### config.mk
export PLATFORM = ihp-sg13g2
export DESIGN_NAME = fuzzy_risk_seq
export DESIGN_NICKNAME = d
export VERILOG_FILES = /design/src/rtl/fuzzy_risk_seq.sv
export SDC_FILE = /design/constraint.sdc
export NUM_CORES = 2
export LEC_CHECK = 0
export ABC_AREA = 0
export BUFFER_PORTS_ARGS = -buffer_cell sg13g2_buf_2
export CORE_MARGIN = 17
export CORE_UTILIZATION = 45
export CTS_BUF_LIST = sg13g2_buf_4 sg13g2_buf_8
export CTS_CLUSTER_SIZE = 6
export DETAILED_ROUTE_END_ITERATION = 7
export GPL_TIMING_DRIVEN = 0
export PLACE_DENSITY = 0.64
export SLEW_MARGIN = 20
export SYNTH_ARGS = -nofsm -noshare
export SYNTH_HDL_FRONTEND = slang
export SYNTH_SLANG_ARGS = --single-unit
### constraint.sdc
create_clock -name clk -period 31.1 [get_ports clk]
set_clock_uncertainty 0.1 [all_clocks]
set_input_delay 9.33 -clock clk [delete_from_list [all_inputs] [get_ports clk]]
set_output_delay 9.33 -clock clk [all_outputs]
set_load 0.005 [all_outputs]
### src/rtl/fuzzy_risk_seq.sv
// Fuzzy flood-risk estimator: triangular memberships on rain/soil, three rules,
// weighted-average defuzzification through a sequential restoring divider.
module fuzzy_risk_seq #(
   parameter int W     = 8,
   parameter int LO_A  = 0,
   parameter int LO_B  = 20,
   parameter int LO_C  = 40,
   parameter int MD_A  = 30,
   parameter int MD_B  = 50,
   parameter int MD_C  = 70,
   parameter int HI_A  = 60,
   parameter int HI_B  = 80,
   parameter int HI_C  = 100,
   parameter int WT_LO = 85,
   parameter int WT_MD = 170,
   parameter int WT_HI = 255,
   parameter int TNORM = 0
) (
   input  logic         clk,
   input  logic         rst_n,
   input  logic         in_valid,
   output logic         in_ready,
   input  logic [W-1:0] rain,
   input  logic [W-1:0] soil,
   output logic         out_valid,
   input  logic         out_ready,
   output logic [W-1:0] risk,
   output logic         nofire,
   output logic         busy
);

   localparam int FULL = (1 << W) - 1;
   localparam int Q    = 2 * W + 2;
   localparam int CW   = $clog2(Q);

   localparam logic [W-1:0]     P_LO_A   = W'(LO_A);
   localparam logic [W-1:0]     P_LO_B   = W'(LO_B);
   localparam logic [W-1:0]     P_LO_C   = W'(LO_C);
   localparam logic [W-1:0]     P_MD_A   = W'(MD_A);
   localparam logic [W-1:0]     P_MD_B   = W'(MD_B);
   localparam logic [W-1:0]     P_MD_C   = W'(MD_C);
   localparam logic [W-1:0]     P_HI_A   = W'(HI_A);
   localparam logic [W-1:0]     P_HI_B   = W'(HI_B);
   localparam logic [W-1:0]     P_HI_C   = W'(HI_C);
   localparam logic [2*W-1:0]   P_FULL2  = (2*W)'(FULL);
   localparam logic [Q-1:0]     P_FULLQ  = Q'(FULL);
   localparam logic [2*W+1:0]   P_WT_LO  = (2*W+2)'(WT_LO);
   localparam logic [2*W+1:0]   P_WT_MD  = (2*W+2)'(WT_MD);
   localparam logic [2*W+1:0]   P_WT_HI  = (2*W+2)'(WT_HI);
   localparam logic [CW-1:0]    P_CNT_LAST = CW'(Q - 1);

   // Elaboration-time guards on the parameter set
   if (W < 4 || W > 16) begin : g_bad_w
      $error("fuzzy_risk_seq: W must be within 4..16");
   end
   if (!(LO_A < LO_B && LO_B < LO_C && LO_C <= FULL)) begin : g_bad_lo
      $error("fuzzy_risk_seq: low set breakpoints must satisfy a<b<c<=FULL");
   end
   if (!(MD_A < MD_B && MD_B < MD_C && MD_C <= FULL)) begin : g_bad_md
      $error("fuzzy_risk_seq: medium set breakpoints must satisfy a<b<c<=FULL");
   end
   if (!(HI_A < HI_B && HI_B < HI_C && HI_C <= FULL)) begin : g_bad_hi
      $error("fuzzy_risk_seq: high set breakpoints must satisfy a<b<c<=FULL");
   end
   if (WT_LO > FULL || WT_MD > FULL || WT_HI > FULL || WT_LO < 0 || WT_MD < 0 || WT_HI < 0) begin : g_bad_wt
      $error("fuzzy_risk_seq: rule weights must lie within 0..FULL");
   end
   if (TNORM != 0 && TNORM != 1) begin : g_bad_tn
      $error("fuzzy_risk_seq: TNORM must be 0 (min) or 1 (product)");
   end

   typedef enum logic [1:0] {S_IDLE, S_FUZZ, S_DIV, S_DONE} state_t;

   function automatic logic [W-1:0] f_mu(input logic [W-1:0] v,
                                         input logic [W-1:0] a,
                                         input logic [W-1:0] b,
                                         input logic [W-1:0] c);
      logic [2*W-1:0] x;
      logic [2*W-1:0] span;
      x    = '0;
      span = '1;
      f_mu = '0;
      if (v <= a) begin
         f_mu = '0;
      end else if (v <= b) begin
         x    = (2*W)'(v - a);
         span = (2*W)'(b - a);
         f_mu = W'((x * P_FULL2) / span);
      end else if (v <= c) begin
         x    = (2*W)'(c - v);
         span = (2*W)'(c - b);
         f_mu = W'((x * P_FULL2) / span);
      end
   endfunction

   function automatic logic [W-1:0] f_tn(input logic [W-1:0] x, input logic [W-1:0] y);
      logic [2*W-1:0] p;
      p = (2*W)'(x) * (2*W)'(y);
      if (TNORM == 0) f_tn = (x < y) ? x : y;
      else            f_tn = W'(p >> W);
   endfunction

   state_t          r_state;
   logic            r_in_ready;
   logic            r_busy;
   logic            r_out_valid;
   logic [W-1:0]    r_risk;
   logic            r_nofire;
   logic [W-1:0]    r_rain;
   logic [W-1:0]    r_soil;
   logic [2*W+1:0]  r_num;
   logic [W+1:0]    r_den;
   logic [W+1:0]    r_rem;
   logic [Q-2:0]    r_quo;
   logic [CW-1:0]   r_cnt;

   logic [W-1:0]    w_rain_lo, w_rain_md, w_rain_hi;
   logic [W-1:0]    w_soil_lo, w_soil_md, w_soil_hi;
   logic [W-1:0]    w_s_lo, w_s_md, w_s_hi;
   logic [2*W+1:0]  w_num;
   logic [W+1:0]    w_den;
   logic [W+2:0]    w_rem_sh;
   logic [W+2:0]    w_rem_diff;
   logic            w_ge;
   logic [W+1:0]    w_rem_nx;
   logic [Q-1:0]    w_quo_nx;

   always_comb begin
      w_rain_lo = f_mu(r_rain, P_LO_A, P_LO_B, P_LO_C);
      w_rain_md = f_mu(r_rain, P_MD_A, P_MD_B, P_MD_C);
      w_rain_hi = f_mu(r_rain, P_HI_A, P_HI_B, P_HI_C);
      w_soil_lo = f_mu(r_soil, P_LO_A, P_LO_B, P_LO_C);
      w_soil_md = f_mu(r_soil, P_MD_A, P_MD_B, P_MD_C);
      w_soil_hi = f_mu(r_soil, P_HI_A, P_HI_B, P_HI_C);
      w_s_lo    = f_tn(w_rain_lo, w_soil_lo);
      w_s_md    = f_tn(w_rain_md, w_soil_md);
      w_s_hi    = f_tn(w_rain_hi, w_soil_hi);
      w_num     = (2*W+2)'(w_s_hi) * P_WT_HI
                + (2*W+2)'(w_s_md) * P_WT_MD
                + (2*W+2)'(w_s_lo) * P_WT_LO;
      w_den     = (W+2)'(w_s_hi) + (W+2)'(w_s_md) + (W+2)'(w_s_lo);
   end

   // One restoring step: remainder stays below DEN, so W+2 bits always hold it
   always_comb begin
      w_rem_sh   = {r_rem, r_num[2*W+1]};
      w_rem_diff = w_rem_sh - {1'b0, r_den};
      w_ge       = (w_rem_sh >= {1'b0, r_den});
      w_rem_nx   = w_ge ? (W+2)'(w_rem_diff) : (W+2)'(w_rem_sh);
      w_quo_nx   = {r_quo, w_ge};
   end

   always_ff @(posedge clk) begin
      if (!rst_n) begin
         r_state     <= S_IDLE;
         r_in_ready  <= 1'b1;
         r_busy      <= 1'b0;
         r_out_valid <= 1'b0;
         r_risk      <= '0;
         r_nofire    <= 1'b0;
         r_rain      <= '0;
         r_soil      <= '0;
         r_num       <= '0;
         r_den       <= '0;
         r_rem       <= '0;
         r_quo       <= '0;
         r_cnt       <= '0;
      end else begin
         case (r_state)
            S_IDLE: begin
               if (in_valid && r_in_ready) begin
                  r_rain     <= rain;
                  r_soil     <= soil;
                  r_in_ready <= 1'b0;
                  r_busy     <= 1'b1;
                  r_state    <= S_FUZZ;
               end
            end
            S_FUZZ: begin
               r_num <= w_num;
               r_den <= w_den;
               r_rem <= '0;
               r_quo <= '0;
               r_cnt <= '0;
               if (w_den == '0) begin
                  r_risk      <= '0;
                  r_nofire    <= 1'b1;
                  r_out_valid <= 1'b1;
                  r_state     <= S_DONE;
               end else begin
                  r_state <= S_DIV;
               end
            end
            S_DIV: begin
               r_num <= {r_num[2*W:0], 1'b0};
               r_rem <= w_rem_nx;
               r_quo <= w_quo_nx[Q-2:0];
               r_cnt <= r_cnt + CW'(1);
               if (r_cnt == P_CNT_LAST) begin
                  r_risk      <= (w_quo_nx > P_FULLQ) ? '1 : w_quo_nx[W-1:0];
                  r_nofire    <= 1'b0;
                  r_out_valid <= 1'b1;
                  r_state     <= S_DONE;
               end
            end
            S_DONE: begin
               if (out_ready) begin
                  r_out_valid <= 1'b0;
                  r_in_ready  <= 1'b1;
                  r_busy      <= 1'b0;
                  r_state     <= S_IDLE;
               end
            end
            default: begin
               r_state <= S_IDLE;
            end
         endcase
      end
   end

   assign in_ready  = r_in_ready;
   assign busy      = r_busy;
   assign out_valid = r_out_valid;
   assign risk      = r_risk;
   assign nofire    = r_nofire;

endmodule

==> summary.md <==
| Metric | Value |
|---|---|
| Vias/cell | `7.367` |
| Post-route ant nets | `0` |
| CTS sink cnt | `88` |
| Top Family by Delay on Critical Path | `buffers and inverters` |
| Arrival time worst endpoint | `17.30 ns` |
| Final Hold Fails | `0` |
| # resized after CTS | `0` |
| Starting density of the core | `between 40% and 50%` |
| Critical Path End Type | `register` |
| DP Wirelength | `approximately 340000 um` |
| Rel. slew slack | `71.94%` |
| Fin crit share | `between 50% and 60%` |
| Hold Path Class | `reg2reg` |
| CTS tree | `done` |
| Max-fanout violation count | `1` |
| Fin nets | `11422` |
| WHS | `0.2167 ns` |
| Final setup viols | `0` |
| Post-synthesis mux area share | `under 10%` |
| Via count | `84066` |
| WP buf/inv | `54` |
| DP Cell Count | `roughly 11000` |
| CP startpoint kind | `register` |
| Share of post-route cells with drive strength above 1 | `roughly 8.8%` |
| Port buffer count | `29` |
| Ys flop type | `dfrbpq_1` |
| Post-route DRC | `0` |
| Design Area, Final | `about 0.12 mm2` |
| Final WL | `406000 um` |
| Die Y | `529.0 um` |
| Setup bufs post-CTS | `0` |
| Pre-antenna DRT Iters | `8` |
| Crit path top cell by count | `buf_1` |
| Number of max-cap violations | `0` |
| WS Path Type | `reg2reg` |
| Register area share after synthesis | `3.910%` |
| Initial antenna violation count | `0` |
| Total negative slack | `0 ns` |
| XOR/XNOR Fraction of Synth Area | `11.08%` |
| Post-cts hold buffer count | `0` |
| RD Place Congestion | `0.7197` |
| CP Max Fanout | `8` |
| Gate count of the mapped netlist | `approximately 11000` |
| Syn avg cell area | `10.37 um2` |
| Worst Path Required | `31.12 ns` |
| Synthesized area | `0.1103 mm2` |
| RSZ-0062 raised after global routing | `false` |
| Die X | `529.0 um` |
| Initial DRC Count | `~10000` |
| Failing checks | `fanout limit` |
| Compound-Gate Fraction of Synth Area | `30.06%` |
| Congestion Overflow GR | `0` |
| Synth Register Bits | `88` |
| Slowest cell on the critical path | `a221oi_1` |
| Largest family of logic cells by synthesized area | `simple AND/OR/NAND/NOR gates` |
| Tap Count | `0` |
| Final Instance Count excl. Fillers | `11411` |
| YS warnings | `1` |
| Largest net degree at the start of global routing | `17` |
| Worst-path clk slew | `roughly 0.050 ns` |
| Simple-Gate Fraction of Synth Area | `around 33%` |
| Root Driver | `buf_8` |
| Row Count | `130` |
| Clock buffer depth | `2` |
| Dpl cell area | `0.1158 mm2` |
| Distinct cell type count after synthesis | `48` |
| Worst slew pin tran | `~0.7 ns` |
| CTS buffer count | `17` |
| Area grow syn2layout | `5.402%` |
| First-pass GRT wire length | `579500 um` |
| Post-route minimum period | `17.27 ns` |
| Core area | `approximately 0.24 mm2` |
| Die Area | `0.2799 mm2` |
| Gr usage total | `17.85%` |
| Number of H-tree levels | `4` |
| Max Slew Vio Count | `0` |
| Slowest Stage Delay on Critical Path | `0.33 ns` |
| Fmax | `57.89 MHz` |
| Run status | `finished, violations left` |
| Ports | `32` |
| Routed wire length per instance | `35.58 um` |
| Skew-Pair Late Insertion Delay | `around 0.27 ns` |
| Number of global-route vias before repair | `76501` |
-- layout by cell type (no fill, tap or decap), types with 269 or more instances in the layout --
| cell type | n |
|---|---|
| a21oi_1 | 993 |
| a22oi_1 | 290 |
| buf_2 | 379 |
| nor2_1 | 1024 |
| nand2b_1 | 283 |
| buf_1 | 1547 |
| a221oi_1 | 351 |
| a21o_1 | 315 |
| nand3_1 | 381 |
| inv_1 | 337 |
| buf_4 | 277 |
| nor3_1 | 274 |
| and2_1 | 269 |
| xnor2_1 | 678 |
| o21ai_1 | 1244 |
| nand2_1 | 1008 |
-- registers in the layout, indices dropped and copies added (netlist names) --
name       cells
r_quo         17
nofire         1
r_cnt          5
busy           1
r_rain         8
risk           8
r_soil         8
out_valid      1
r_rem         10
r_den          8
in_ready       1
r_num         18
r_state        2
-- Yosys cell counts, types with 35 or more instances --
| cell type | instances | share of area (%) |
|---|---|---|
| a21o_1 | 315 | 3.6 |
| a21oi_1 | 993 | 8.2 |
| a21oi_2 | 35 | 0.46 |
| a221oi_1 | 351 | 4.6 |
| a22oi_1 | 290 | 2.9 |
| and2_1 | 269 | 2.2 |
| and3_1 | 94 | 1.1 |
| and4_1 | 42 | 0.55 |
| buf_1 | 913 | 6.0 |
| buf_2 | 350 | 2.9 |
| buf_4 | 277 | 3.6 |
| buf_8 | 162 | 3.5 |
| dfrbpq_1 | 88 | 3.9 |
| inv_1 | 329 | 1.6 |
| mux2_1 | 191 | 3.1 |
| nand2_1 | 1008 | 6.6 |
| nand2b_1 | 283 | 2.3 |
| nand3_1 | 381 | 3.1 |
| nand3b_1 | 73 | 0.84 |
| nand4_1 | 120 | 1.2 |
| nor2_1 | 1024 | 6.7 |
| nor2b_1 | 176 | 1.4 |
| nor3_1 | 274 | 2.3 |
| nor4_1 | 79 | 0.78 |
| o21ai_1 | 1244 | 10 |
| or2_1 | 166 | 1.4 |
| or3_1 | 71 | 0.82 |
| or4_1 | 41 | 0.54 |
| xnor2_1 | 678 | 8.9 |
| xor2_1 | 164 | 2.2 |
-- stage by stage --
step | util (%) | setup slack (ns)
floorplan | - | 19.65
global placement | 45.76 | 17.20
detailed placement | 47.65 | 14.13
CTS | 47.83 | 14.14
global route | 47.83 | 12.72
finish | 47.84 | 13.83
-- area by class of cell --
type / count / area, um2
multi-input combinational: 8481 / 85890
fill: 15902 / 126700
buffer: 1712 / 18100
timing repair buffer: 663 / 4864
antenna: 3 / 16.33
clock inverter: 8 / 43.55
tie: 88 / 638.7
inverter: 351 / 1965
clock buffer: 17 / 401.0
sequential: 88 / 4311
-- worst min-delay path, delay by kind of cell, from the launching register on --
family	cells	cell delay (ns)
flip-flops	1	0.18
AND/OR/NAND/NOR	1	0.04
AO/OA/AOI/OAI	1	0.06
-- layer usage --
metal | wire length [um] | vias to the layer above | global-route usage, %
Metal2 | 145200 | 37243 | 35.76
Metal5 | 23310 | - | 2.202
Metal1 | - | 37657 | -
Metal3 | 172000 | 7314 | 28.92
Metal4 | 65470 | 1852 | 5.356
-- final timing paths --
check             startpoint        end  slack [ns]  cells past startpoint
hold reg to reg     r_num[0]   r_num[0]        0.22                      2
hold / removal      r_num[0]   r_num[0]        0.22                      2
setup / recovery   r_rain[3]  r_num[13]       13.83                    119
setup reg to reg   r_rain[3]  r_num[13]       13.83                    119
-- cells by family (layout without fill, tap and decap cells) --
| logic type | count (synthesis) | in the layout |
|---|---|---|
| buf+inv | 2063 | 2751 |
| flops | 88 | 88 |
| mux | 206 | 206 |
| simple gates | 4198 | 4198 |
| xor+xnor | 842 | 842 |
| compound gates | 3235 | 3235 |
| other cells | 1 | 91 |
Power is left out: the tool's default activity adds up to more than one toggle a clock period on the data nets, which glitch-free logic cannot reach.
